$ cat src/rtl/axi_pkg.sv
// Shared AXI4-Lite widths and response codes.
// Imported by the arbiter, its interface and its sub-module.
package axi_pkg;

  localparam int ADDR_WIDTH = 32;
  localparam int DATA_WIDTH = 32;

  localparam logic [1:0] RESP_OKAY   = 2'b00;
  localparam logic [1:0] RESP_EXOKAY = 2'b01;
  localparam logic [1:0] RESP_SLVERR = 2'b10;
  localparam logic [1:0] RESP_DECERR = 2'b11;

endpackage

$ cat src/rtl/axi_lite_if.sv
// AXI4-Lite bundle with master/slave modports.
// Five channels, single beat, no ids.
interface axi_lite_if
  import axi_pkg::*;
#(
  parameter int ADDR_WIDTH = axi_pkg::ADDR_WIDTH,
  parameter int DATA_WIDTH = axi_pkg::DATA_WIDTH
);

  localparam int STRB_WIDTH = DATA_WIDTH / 8;

  logic [ADDR_WIDTH-1:0] awaddr;
  logic [2:0]            awprot;
  logic                  awvalid;
  logic                  awready;

  logic [DATA_WIDTH-1:0] wdata;
  logic [STRB_WIDTH-1:0] wstrb;
  logic                  wvalid;
  logic                  wready;

  logic [1:0]            bresp;
  logic                  bvalid;
  logic                  bready;

  logic [ADDR_WIDTH-1:0] araddr;
  logic [2:0]            arprot;
  logic                  arvalid;
  logic                  arready;

  logic [DATA_WIDTH-1:0] rdata;
  logic [1:0]            rresp;
  logic                  rvalid;
  logic                  rready;

  modport master (
    output awaddr, awprot, awvalid,
    input  awready,
    output wdata, wstrb, wvalid,
    input  wready,
    input  bresp, bvalid,
    output bready,
    output araddr, arprot, arvalid,
    input  arready,
    input  rdata, rresp, rvalid,
    output rready
  );

  modport slave (
    input  awaddr, awprot, awvalid,
    output awready,
    input  wdata, wstrb, wvalid,
    output wready,
    output bresp, bvalid,
    input  bready,
    input  araddr, arprot, arvalid,
    output arready,
    output rdata, rresp, rvalid,
    input  rready
  );

endinterface

$ cat src/rtl/axi_lite_rr_arb.sv
// Requester picker: round-robin from a start pointer, or
// fixed lowest-index priority when AXI_LITE_ARB_FIXED_PRIO_EN.
module axi_lite_rr_arb #(
  parameter int NUM_REQ = 4,
  parameter int IDX_W   = $clog2(NUM_REQ)
) (
  input  logic [NUM_REQ-1:0] i_req,
  input  logic [IDX_W-1:0]   i_ptr,
  output logic [NUM_REQ-1:0] o_gnt,
  output logic [IDX_W-1:0]   o_idx
);

  logic           w_found;
  logic [IDX_W:0] w_pos;

  // first set request in search order wins
  always_comb begin
    o_gnt   = '0;
    o_idx   = '0;
    w_found = 1'b0;
    w_pos   = '0;
`ifdef AXI_LITE_ARB_FIXED_PRIO_EN
    for (int i = 0; i < NUM_REQ; i++) begin
      w_pos = (IDX_W+1)'(i);
      if (!w_found && i_req[w_pos[IDX_W-1:0]]) begin
        w_found = 1'b1;
        o_idx   = w_pos[IDX_W-1:0];
        o_gnt[w_pos[IDX_W-1:0]] = 1'b1;
      end
    end
`else
    for (int i = 0; i < NUM_REQ; i++) begin
      w_pos = {1'b0, i_ptr} + (IDX_W+1)'(i);
      if (w_pos >= (IDX_W+1)'(NUM_REQ))
        w_pos = w_pos - (IDX_W+1)'(NUM_REQ);
      if (!w_found && i_req[w_pos[IDX_W-1:0]]) begin
        w_found = 1'b1;
        o_idx   = w_pos[IDX_W-1:0];
        o_gnt[w_pos[IDX_W-1:0]] = 1'b1;
      end
    end
`endif
  end

endmodule

$ cat src/rtl/axi_lite_arbiter.sv
// Shares one AXI4-Lite master among NUM_REQ requesters.
// Option macro: AXI_LITE_ARB_FIXED_PRIO_EN (fixed priority).
module axi_lite_arbiter
  import axi_pkg::*;
#(
  parameter int NUM_REQ    = 4,
  parameter int ADDR_WIDTH = axi_pkg::ADDR_WIDTH,
  parameter int DATA_WIDTH = axi_pkg::DATA_WIDTH
) (
  input  logic                                clk,
  input  logic                                rst,
  input  logic [NUM_REQ-1:0]                  req_valid,
  output logic [NUM_REQ-1:0]                  req_ready,
  input  logic [NUM_REQ-1:0]                  req_write,
  input  logic [NUM_REQ-1:0][ADDR_WIDTH-1:0]  req_addr,
  input  logic [NUM_REQ-1:0][DATA_WIDTH-1:0]  req_wdata,
  input  logic [NUM_REQ-1:0][DATA_WIDTH/8-1:0] req_wstrb,
  output logic [NUM_REQ-1:0]                  rsp_valid,
  output logic [DATA_WIDTH-1:0]               rsp_rdata,
  output logic [1:0]                          rsp_resp,
  axi_lite_if.master                          m_axi_lite
);

  localparam int STRB_WIDTH = DATA_WIDTH / 8;
  localparam int IDX_W      = $clog2(NUM_REQ);

  typedef enum logic [2:0] {
    S_IDLE,
    S_RADDR,
    S_RDATA,
    S_WREQ,
    S_WRESP,
    S_RSP
  } state_t;

  state_t r_state;
  state_t w_state_nxt;

  logic                  r_write;
  logic [ADDR_WIDTH-1:0] r_addr;
  logic [DATA_WIDTH-1:0] r_wdata;
  logic [STRB_WIDTH-1:0] r_wstrb;
  logic [IDX_W-1:0]      r_idx;
  logic                  r_aw_done;
  logic                  r_w_done;
  logic [DATA_WIDTH-1:0] r_rdata;
  logic [1:0]            r_resp;

  logic [NUM_REQ-1:0]    w_gnt;
  logic [IDX_W-1:0]      w_gnt_idx;
  logic [IDX_W-1:0]      w_ptr;
  logic                  w_accept;
  logic                  w_aw_hs;
  logic                  w_w_hs;
  logic                  w_ar_hs;
  logic                  w_r_hs;
  logic                  w_b_hs;

  logic                  w_arvalid;
  logic                  w_rready;
  logic                  w_awvalid;
  logic                  w_wvalid;
  logic                  w_bready;

  axi_lite_rr_arb #(
    .NUM_REQ (NUM_REQ),
    .IDX_W   (IDX_W)
  ) u_arb (
    .i_req (req_valid),
    .i_ptr (w_ptr),
    .o_gnt (w_gnt),
    .o_idx (w_gnt_idx)
  );

  // ready is forced low while reset is held
  assign w_accept = (r_state == S_IDLE) && rst && (|req_valid);

  assign w_ar_hs = w_arvalid && m_axi_lite.arready;
  assign w_r_hs  = w_rready  && m_axi_lite.rvalid;
  assign w_aw_hs = w_awvalid && m_axi_lite.awready;
  assign w_w_hs  = w_wvalid  && m_axi_lite.wready;
  assign w_b_hs  = w_bready  && m_axi_lite.bvalid;

`ifdef AXI_LITE_ARB_FIXED_PRIO_EN
  assign w_ptr = '0;
`else
  logic [IDX_W-1:0] r_ptr;

  assign w_ptr = r_ptr;

  // pointer moves past the winner on every accept
  always_ff @(posedge clk or negedge rst) begin
    if (!rst) begin
      r_ptr <= '0;
    end else if (w_accept) begin
      if (w_gnt_idx == IDX_W'(NUM_REQ-1))
        r_ptr <= '0;
      else
        r_ptr <= w_gnt_idx + IDX_W'(1);
    end
  end
`endif

  // state register
  always_ff @(posedge clk or negedge rst) begin
    if (!rst) r_state <= S_IDLE;
    else      r_state <= w_state_nxt;
  end

  // next-state logic
  always_comb begin
    w_state_nxt = r_state;
    unique case (r_state)
      S_IDLE: begin
        if (w_accept)
          w_state_nxt = req_write[w_gnt_idx] ? S_WREQ : S_RADDR;
      end
      S_RADDR: if (w_ar_hs) w_state_nxt = S_RDATA;
      S_RDATA: if (w_r_hs)  w_state_nxt = S_RSP;
      S_WREQ: begin
        if ((r_aw_done || w_aw_hs) && (r_w_done || w_w_hs))
          w_state_nxt = S_WRESP;
      end
      S_WRESP: if (w_b_hs) w_state_nxt = S_RSP;
      S_RSP:   w_state_nxt = S_IDLE;
      default: w_state_nxt = S_IDLE;
    endcase
  end

  // handshake outputs decoded from state
  always_comb begin
    req_ready = '0;
    rsp_valid = '0;
    w_arvalid = 1'b0;
    w_rready  = 1'b0;
    w_awvalid = 1'b0;
    w_wvalid  = 1'b0;
    w_bready  = 1'b0;
    unique case (r_state)
      S_IDLE:  if (w_accept) req_ready = w_gnt;
      S_RADDR: w_arvalid = 1'b1;
      S_RDATA: w_rready  = 1'b1;
      S_WREQ: begin
        w_awvalid = !r_aw_done;
        w_wvalid  = !r_w_done;
      end
      S_WRESP: w_bready = 1'b1;
      S_RSP:   rsp_valid[r_idx] = 1'b1;
      default: ;
    endcase
  end

  // command capture on accept, response capture on R/B
  always_ff @(posedge clk or negedge rst) begin
    if (!rst) begin
      r_write <= 1'b0;
      r_addr  <= '0;
      r_wdata <= '0;
      r_wstrb <= '0;
      r_idx   <= '0;
      r_rdata <= '0;
      r_resp  <= RESP_OKAY;
    end else begin
      if (w_accept) begin
        r_write <= req_write[w_gnt_idx];
        r_addr  <= req_addr[w_gnt_idx];
        r_wdata <= req_wdata[w_gnt_idx];
        r_wstrb <= req_wstrb[w_gnt_idx];
        r_idx   <= w_gnt_idx;
      end
      if (w_r_hs) begin
        r_rdata <= m_axi_lite.rdata;
        r_resp  <= m_axi_lite.rresp;
      end
      if (w_b_hs) begin
        r_rdata <= '0;
        r_resp  <= m_axi_lite.bresp;
      end
    end
  end

  // AW and W complete independently
  always_ff @(posedge clk or negedge rst) begin
    if (!rst) begin
      r_aw_done <= 1'b0;
      r_w_done  <= 1'b0;
    end else if (r_state == S_IDLE) begin
      r_aw_done <= 1'b0;
      r_w_done  <= 1'b0;
    end else begin
      if (w_aw_hs) r_aw_done <= 1'b1;
      if (w_w_hs)  r_w_done  <= 1'b1;
    end
  end

  assign rsp_rdata = r_rdata;
  assign rsp_resp  = r_resp;

  assign m_axi_lite.araddr  = r_addr;
  assign m_axi_lite.arprot  = 3'b000;
  assign m_axi_lite.arvalid = w_arvalid;
  assign m_axi_lite.rready  = w_rready;
  assign m_axi_lite.awaddr  = r_addr;
  assign m_axi_lite.awprot  = 3'b000;
  assign m_axi_lite.awvalid = w_awvalid;
  assign m_axi_lite.wdata   = r_wdata;
  assign m_axi_lite.wstrb   = r_wstrb;
  assign m_axi_lite.wvalid  = w_wvalid;
  assign m_axi_lite.bready  = w_bready;

endmodule

$ cat src/flat_wrapper.sv
// flat-port wrapper written by rule: the top's interface ports become plain ports
module axi_lite_arbiter_flat import axi_pkg::*;
#(
  parameter int NUM_REQ    = 4,
  parameter int ADDR_WIDTH = axi_pkg::ADDR_WIDTH,
  parameter int DATA_WIDTH = axi_pkg::DATA_WIDTH
)
  (clk, rst, req_valid, req_ready, req_write, req_addr, req_wdata, req_wstrb, rsp_valid, rsp_rdata, rsp_resp, m_axi_lite_awaddr, m_axi_lite_awprot, m_axi_lite_awvalid, m_axi_lite_awready, m_axi_lite_wdata, m_axi_lite_wstrb, m_axi_lite_wvalid, m_axi_lite_wready, m_axi_lite_bresp, m_axi_lite_bvalid, m_axi_lite_bready, m_axi_lite_araddr, m_axi_lite_arprot, m_axi_lite_arvalid, m_axi_lite_arready, m_axi_lite_rdata, m_axi_lite_rresp, m_axi_lite_rvalid, m_axi_lite_rready);
  axi_lite_if #(.ADDR_WIDTH(ADDR_WIDTH), .DATA_WIDTH(DATA_WIDTH)) m_axi_lite_i ();
  input  logic clk;
  input  logic rst;
  input  logic [NUM_REQ-1:0] req_valid;
  output logic [NUM_REQ-1:0] req_ready;
  input  logic [NUM_REQ-1:0] req_write;
  input  logic [NUM_REQ-1:0][ADDR_WIDTH-1:0] req_addr;
  input  logic [NUM_REQ-1:0][DATA_WIDTH-1:0] req_wdata;
  input  logic [NUM_REQ-1:0][DATA_WIDTH/8-1:0] req_wstrb;
  output logic [NUM_REQ-1:0] rsp_valid;
  output logic [DATA_WIDTH-1:0] rsp_rdata;
  output logic [1:0] rsp_resp;
  output wire logic [$bits(m_axi_lite_i.awaddr)-1:0] m_axi_lite_awaddr;
  output wire logic [$bits(m_axi_lite_i.awprot)-1:0] m_axi_lite_awprot;
  output wire logic [$bits(m_axi_lite_i.awvalid)-1:0] m_axi_lite_awvalid;
  input wire logic [$bits(m_axi_lite_i.awready)-1:0] m_axi_lite_awready;
  output wire logic [$bits(m_axi_lite_i.wdata)-1:0] m_axi_lite_wdata;
  output wire logic [$bits(m_axi_lite_i.wstrb)-1:0] m_axi_lite_wstrb;
  output wire logic [$bits(m_axi_lite_i.wvalid)-1:0] m_axi_lite_wvalid;
  input wire logic [$bits(m_axi_lite_i.wready)-1:0] m_axi_lite_wready;
  input wire logic [$bits(m_axi_lite_i.bresp)-1:0] m_axi_lite_bresp;
  input wire logic [$bits(m_axi_lite_i.bvalid)-1:0] m_axi_lite_bvalid;
  output wire logic [$bits(m_axi_lite_i.bready)-1:0] m_axi_lite_bready;
  output wire logic [$bits(m_axi_lite_i.araddr)-1:0] m_axi_lite_araddr;
  output wire logic [$bits(m_axi_lite_i.arprot)-1:0] m_axi_lite_arprot;
  output wire logic [$bits(m_axi_lite_i.arvalid)-1:0] m_axi_lite_arvalid;
  input wire logic [$bits(m_axi_lite_i.arready)-1:0] m_axi_lite_arready;
  input wire logic [$bits(m_axi_lite_i.rdata)-1:0] m_axi_lite_rdata;
  input wire logic [$bits(m_axi_lite_i.rresp)-1:0] m_axi_lite_rresp;
  input wire logic [$bits(m_axi_lite_i.rvalid)-1:0] m_axi_lite_rvalid;
  output wire logic [$bits(m_axi_lite_i.rready)-1:0] m_axi_lite_rready;
  assign m_axi_lite_awaddr = m_axi_lite_i.awaddr;
  assign m_axi_lite_awprot = m_axi_lite_i.awprot;
  assign m_axi_lite_awvalid = m_axi_lite_i.awvalid;
  assign m_axi_lite_i.awready = m_axi_lite_awready;
  assign m_axi_lite_wdata = m_axi_lite_i.wdata;
  assign m_axi_lite_wstrb = m_axi_lite_i.wstrb;
  assign m_axi_lite_wvalid = m_axi_lite_i.wvalid;
  assign m_axi_lite_i.wready = m_axi_lite_wready;
  assign m_axi_lite_i.bresp = m_axi_lite_bresp;
  assign m_axi_lite_i.bvalid = m_axi_lite_bvalid;
  assign m_axi_lite_bready = m_axi_lite_i.bready;
  assign m_axi_lite_araddr = m_axi_lite_i.araddr;
  assign m_axi_lite_arprot = m_axi_lite_i.arprot;
  assign m_axi_lite_arvalid = m_axi_lite_i.arvalid;
  assign m_axi_lite_i.arready = m_axi_lite_arready;
  assign m_axi_lite_i.rdata = m_axi_lite_rdata;
  assign m_axi_lite_i.rresp = m_axi_lite_rresp;
  assign m_axi_lite_i.rvalid = m_axi_lite_rvalid;
  assign m_axi_lite_rready = m_axi_lite_i.rready;
  axi_lite_arbiter #(.NUM_REQ(NUM_REQ), .ADDR_WIDTH(ADDR_WIDTH), .DATA_WIDTH(DATA_WIDTH)) u_core (.clk(clk), .rst(rst), .req_valid(req_valid), .req_ready(req_ready), .req_write(req_write), .req_addr(req_addr), .req_wdata(req_wdata), .req_wstrb(req_wstrb), .rsp_valid(rsp_valid), .rsp_rdata(rsp_rdata), .rsp_resp(rsp_resp), .m_axi_lite(m_axi_lite_i));
endmodule
$ cat config.mk
export PLATFORM = asap7
export DESIGN_NAME = axi_lite_arbiter_flat
export DESIGN_NICKNAME = d
export VERILOG_FILES = /design/src/rtl/axi_pkg.sv /design/src/rtl/axi_lite_if.sv /design/src/rtl/axi_lite_rr_arb.sv /design/src/rtl/axi_lite_arbiter.sv /design/src/flat_wrapper.sv
export SDC_FILE = /design/constraint.sdc
export NUM_CORES = 1
export LEC_CHECK = 0
export ABC_AREA = 1
export BUFFER_PORTS_ARGS = -buffer_cell BUFx3_ASAP7_75t_R
export CAP_MARGIN = 0
export CORE_MARGIN = 1.2
export CORE_UTILIZATION = 53
export CORNER = TC
export DETAILED_ROUTE_END_ITERATION = 10
export PLACE_DENSITY = 0.89
export SETUP_SLACK_MARGIN = 20.0
export SLEW_MARGIN = 20
export SYNTH_ARGS = -nofsm -noshare
export SYNTH_HDL_FRONTEND = slang
export SYNTH_HIERARCHICAL = 1
export SYNTH_MINIMUM_KEEP_SIZE = 0
export SYNTH_SLANG_ARGS = --single-unit
$ cat constraint.sdc
# times in ps, capacitances in fF
create_clock -name clk -period 1320 [get_ports clk]
set_clock_uncertainty 10 [all_clocks]
set_input_delay 198 -clock clk [delete_from_list [all_inputs] [get_ports clk]]
set_output_delay 198 -clock clk [all_outputs]
set_load 10 [all_outputs]
# Word-level counts from Yosys, hierarchy flattened
# Cells that the tools add are included.
[classes]
muxes = 65
n_lt_le_gt_ge = 15
n_bitwise = 3
eq_ne = 11
reduce_logical = 29
addsub = 8
[ops]
columns = ["op", "count"]
rows = [
  ["$bmux 32 s2", 2],
  ["$mux 32", 4],
  ["$mux 4", 8],
  ["$mux 2", 12],
  ["$mux 1", 22],
  ["$lt 2x3->1 const B", 6],
  ["$logic_and 1x1->1", 16],
  ["$mux 3", 5],
  ["$pmux 3 s5", 1],
  ["$or 4x4->4", 3],
  ["$bmux 1 s2", 5],
  ["$demux 1 s2", 5],
  ["$ge 2x1->1 const B", 5],
  ["$ne 2x1->1 const B", 5],
  ["$ge 3x3->1 const B", 3],
  ["$bmux 4 s2", 1],
  ["$sub 2x1->2 const B", 4],
  ["$add 2x2->3 const B", 2],
  ["$eq 3x2->1 const B", 2],
  ["$eq 3x3->1 const B", 2],
  ["$reduce_bool 2->1", 3],
  ["$logic_not 1->1", 5],
  ["$reduce_and 5->1", 1],
  ["$reduce_or 4->1", 1],
  ["other kinds (7)", 8],
]
[word_totals]
elab_cells = 141
output_inout_bits = 153
reg_bits = 111
in_bits = 323

# Longest topological paths before layout
[logic_depth]
ltp_word = 19
ltp_mapped = 16
ltp_nobuf = 13

# Hierarchy
# Netlist, hierarchy kept.
[modules_own_cells]
columns = ["mod", "area_each_um2", "n_inst", "seq_area_each_um2", "cells_each"]
rows = [
  ["axi_lite_arbiter", 116.319, 1, 42.078, 926],
  ["axi_lite_rr_arb", 8.019, 1, 0.000, 70],
]

# Least setup slack after synthesis
# OpenSTA, ideal clock, no wires.
[synth_timing]
path_type = "input port to output port"
start = "input req_valid[3]"
end = "output req_ready[0]"
n_path_buf = 0
t_arrival_ps = 380.5
setup_slack_ps = 731.5
cell_stages = 8
t_required_ps = 1112.0
cell_sequence = "INVx1 -> NAND2x2 -> NAND2x2 -> OAI21x1 -> NOR2x2 -> NAND3x1 -> NAND3x1 -> AND2x2"
[synth_between]
elab_chain_cells = 14
elab_cells_between_ends = 28
cone_classes = "mux (17); bitwise (3); reduce/logical (8)"
[synth_rtl]
columns = ["element", "line", "source"]
rows = [
  ["start: declaration", "flat_wrapper.sv:12", "input logic [NUM_REQ-1:0] req_valid;"],
  ["$bmux 1 s2", "axi_lite_rr_arb.sv:36", "if (!w_found && i_req[w_pos[IDX_W-1:0]]) begin"],
  ["$mux 1 (not written as such)", "axi_lite_rr_arb.sv:36", ""],
  ["$mux 1", "axi_lite_rr_arb.sv:36", ""],
  ["$logic_not 1->1", "axi_lite_rr_arb.sv:36", ""],
  ["$logic_and 1x1->1", "axi_lite_rr_arb.sv:36", ""],
  ["$mux 1", "axi_lite_rr_arb.sv:36", ""],
  ["$logic_not 1->1", "axi_lite_rr_arb.sv:36", ""],
  ["$logic_and 1x1->1", "axi_lite_rr_arb.sv:36", ""],
  ["$mux 1", "axi_lite_rr_arb.sv:36", ""],
  ["$logic_not 1->1", "axi_lite_rr_arb.sv:36", ""],
  ["$logic_and 1x1->1", "axi_lite_rr_arb.sv:36", ""],
  ["$mux 4 (*)", "axi_lite_rr_arb.sv:36", ""],
  ["named net u_core.w_gnt[0]", "axi_lite_arbiter.sv:49", "logic [NUM_REQ-1:0] w_gnt;"],
  ["$mux 4 (*)", "axi_lite_arbiter.sv:140", "S_IDLE: if (w_accept) req_ready = w_gnt;"],
  ["$mux 4 (*)", "axi_lite_arbiter.sv:139", "unique case (r_state)"],
  ["end: declaration", "flat_wrapper.sv:13", "output logic [NUM_REQ-1:0] req_ready;"],
]
# The timed path passes the listed nets; every way through them passes the cells marked *. The select of a mux whose other input is x is not followed.

# Final worst setup path
[layout_timing]
start = "register u_core.r_ptr[0]"
end = "register u_core.r_addr[23] (netlist: u_core/m_axi_lite.araddr[23])"
[layout_between]
elab_chain_cells = 16
elab_cells_between_ends = 38
cone_classes = "add/sub (7); order compare (4); mux (21); reduce/logical (6)"
[layout_rtl]
columns = ["element", "line", "source"]
rows = [
  ["start: declaration", "axi_lite_arbiter.sv:87", "logic [IDX_W-1:0] r_ptr;"],
  ["start signal: assignment", "axi_lite_arbiter.sv:99", "r_ptr <= w_gnt_idx + IDX_W'(1);"],
  ["parallel branches: the longest is 13 deep, another holds $add 2x1->3", "n/a", ""],
  ["$mux 2 (*)", "axi_lite_rr_arb.sv:36", ""],
  ["named net u_core.w_gnt_idx[1]", "axi_lite_arbiter.sv:50", "logic [IDX_W-1:0] w_gnt_idx;"],
  ["$bmux 32 s2 (*)", "axi_lite_arbiter.sv:166", "r_addr <= req_addr[w_gnt_idx];"],
  ["$mux 32 (not written as such) (*)", "axi_lite_arbiter.sv:166", ""],
  ["end signal: assignment", "axi_lite_arbiter.sv:166", ""],
  ["end: declaration", "axi_lite_arbiter.sv:40", "logic [ADDR_WIDTH-1:0] r_addr;"],
]
# Mark *: on every way through the listed nets, which the timed path passes. The select of a mux whose other input is x is not followed.
# A chain may end at the register's enable or synchronous reset.

==> flow_summary.ini <==
[run_status]
run_status = finished, final reports clean

[drt]
totalWireLength_um = 3820
via_per_inst = 6.95
route.detailed.drc = 0
drt-pass1-iter-count = 4
wire_per_inst_um = 2.38
ant_nets = 0
drt-initial-drc-count = 269
num_vias = 11200

[hold_path]
holdCritPathClass = reg2reg
min_path_cells = 1
min_to = u_core/r_ptr[0]
hp-start = u_core/r_ptr[0]

[logic_synthesis]
yosysWarnings = 34
synth.ff_latch_count = 111
ys_seq_area_frac = 0.338
avgSynthCellArea_um2 = 0.125
synth_cell_type_count = 34
synth_cells = 996
synth_area_um2 = 124

[finish]
area_delta_synth_final_pct = 34.9
layout_common_cells = BUFx3, NAND2x1, AOI21x1, INVx1
diodes = 0
nets = 1813
final_common_cell = BUFx3
drive_gt1_frac = 0.379
utilization = 0.729

[worst_setup_path]
required_ps = 1357
r2r_slack_ps = 598
max_stage_delay_ps = 116
cp_common_cell = NAND2x2
path_class = reg2reg
cp.arrival_ps = 759
rr_startpoint = u_core/r_ptr[0]
slowest_stage = BUFx3
startpoint_type = flop
crit_chain = INVx1 -> OR2x2 -> NAND2x2 -> OAI21x1 -> NOR2x2 -> AND2x4 -> NAND2x2 -> NAND2x2 -> INVx4 -> BUFx3 -> AOI21x1 -> AO32x1 -> AOI21x1
end_kind = flop
r2r-end = u_core/m_axi_lite.araddr[23]
crit_fanout = 71
r2r_cells = 13

[global_route]
grt_max_degree = 91
grt_pass1_wl_um = 5800
grt_pass1_vias = 10600
grt_use_total = 0.144
gr-total-overflow = 0

[clock_tree]
clk_latency_ps = 69
cts_made_buffers = 9
cts_setup_buffers = 0
cts_buffer_depth = 2
cts_tree = done
cts.sinks = 111
postCtsHoldBufs = 0
post_cts_resize_count = 0
path_clk_slew_ps = 33
cts-root-buf = BUFx4
h-tree-depth = 3

[placement]
pre_cts_ws_ps = 469
place_hpwl_um = 3090
place.gp.congestion = 0.614
io_buffers = 469

[sta]
post-route-min-period_ps = 722
max_freq_ghz = 1.39
maxSlewHeadroom = 0.216
slew_violations = 0
worstMarginPinSlew_ps = 251
rsz0062_at_grt = false
tns_ps = 0
fin_ws_ps = 598
period_share = 0.547
setup_viol = 0
finalHoldViolations = 0

[pwr]
p_seq_frac = 0.144
swShare = 0.586
p_per_area_mw_per_mm2 = 7660
pwr-share-clk = 0.043
p_leak_nw = 123
comb_power_share = 0.813
intPower_w = 0.000532
p_switching_w = 0.000753
vdd_drop_max_uv = 3040

[floorplan]
die_w_um = 17.7
ios = 476
die_h_um = 17.7
initial_utilization = 0.540
core.rowCount = 56
fp.coreArea_um2 = 230
die-area_um2 = 314

[run]
maxCapViolCount = 0
-- metal layers --
layer  global-route usage  wire, um
M2                  0.291      1180
M3                  0.259      1660
M4                 0.0672       522
M5                 0.0995       449
M6                      0         0
M7                      0         0
-- how the worst max path moves through the flow --
stage                               start                      endpoint
after floorplan              req_valid[3]                  req_ready[0]
after global placement       req_valid[3]    u_core/m_axi_lite.wstrb[3]
after detailed placement     req_valid[3]    u_core/m_axi_lite.wstrb[3]
after CTS                 u_core/r_ptr[0]  u_core/m_axi_lite.araddr[16]
after global routing      u_core/r_ptr[0]  u_core/m_axi_lite.araddr[23]
final                     u_core/r_ptr[0]  u_core/m_axi_lite.araddr[23]
-- cells in the mapped netlist (all sizes together) --
cell	count	area share
OA211	2	0.0019
AOI211	1	0.0014
AND3	11	0.0077
OAI21	12	0.011
XOR2	2	0.0026
DFFASRHQN	111	0.34
NOR2	91	0.067
AO22	32	0.037
OR2	2	0.0014
TIEHI	1	0.00035
AND2	11	0.0082
AO21	7	0.0049
NOR3	2	0.0026
AOI22	1	0.0012
TIELO	1	0.00035
NAND3	12	0.015
NAND2	237	0.17
XNOR2	1	0.0013
INV	131	0.047
OR3	2	0.0014
OA21	3	0.0025
AOI21	144	0.14
BUF	111	0.077
AO32	68	0.064
-- layout make-up --
class,instances,area (um2)
clock buffers,9,0.919
clock inverters,7,1.01
fillers,1234,62.5
inverters,131,5.93
multi-input cells,641,66.8
flip-flops and latches,111,42.1
well taps,112,3.27
tie cells,117,5.12
repair buffers,479,42.7
-- cell families (layout without fill, tap and decap cells) --
family	after synthesis	after routing	synth area share
AO/OA/AOI/OAI	270	270	0.259
XOR/XNOR	3	3	0.00387
buffers and inverters	242	626	0.124
flip-flops	111	111	0.338
other	2	117	0.000704
AND/OR/NAND/NOR	368	368	0.274
-- worst max-delay path, delay by kind of cell (launching register included) --
family	cells	cell delay [ps]
flip-flops	1	70
AND/OR/NAND/NOR	6	165
buffers and inverters	3	246
AO/OA/AOI/OAI	4	120
-- metrics by stage --
step	total power [W]	hold WS, ps	instances	area (um2)
2_1_floorplan	0.00107	44.9	1111	129
3_3_place_gp	0.00121	47.0	1589	165
3_5_place_dp	0.00122	48.0	1589	165
4_1_cts	0.00127	47.4	1605	167
5_1_grt	0.00133	49.4	1607	168
6_report	0.00129	46.4	1607	168
-- power by group through the flow --
stage / logic [W] / clock network, W / registers (W)
after floorplan: 0.000884 / 0 / 0.000184
after global placement: 0.00102 / 0 / 0.000187
after detailed placement: 0.00103 / 0 / 0.000189
after CTS: 0.00103 / 0.0000551 / 0.000185
after global routing: 0.00108 / 0.0000572 / 0.000187
final: 0.00105 / 0.0000549 / 0.000185
-- flip-flops by register name, indices dropped and copies added, names as in the netlist --
| register | cells |
|---|---|
| u_core/rsp_rdata | 32 |
| u_core/m_axi_lite.wstrb | 4 |
| u_core/rsp_resp | 2 |
| u_core/r_idx | 2 |
| u_core/r_aw_done | 1 |
| u_core/r_state | 3 |
| u_core/m_axi_lite.wdata | 32 |
| u_core/m_axi_lite.araddr | 32 |
| u_core/r_ptr | 2 |
| u_core/r_w_done | 1 |
(Power assumes the default switching activity.)
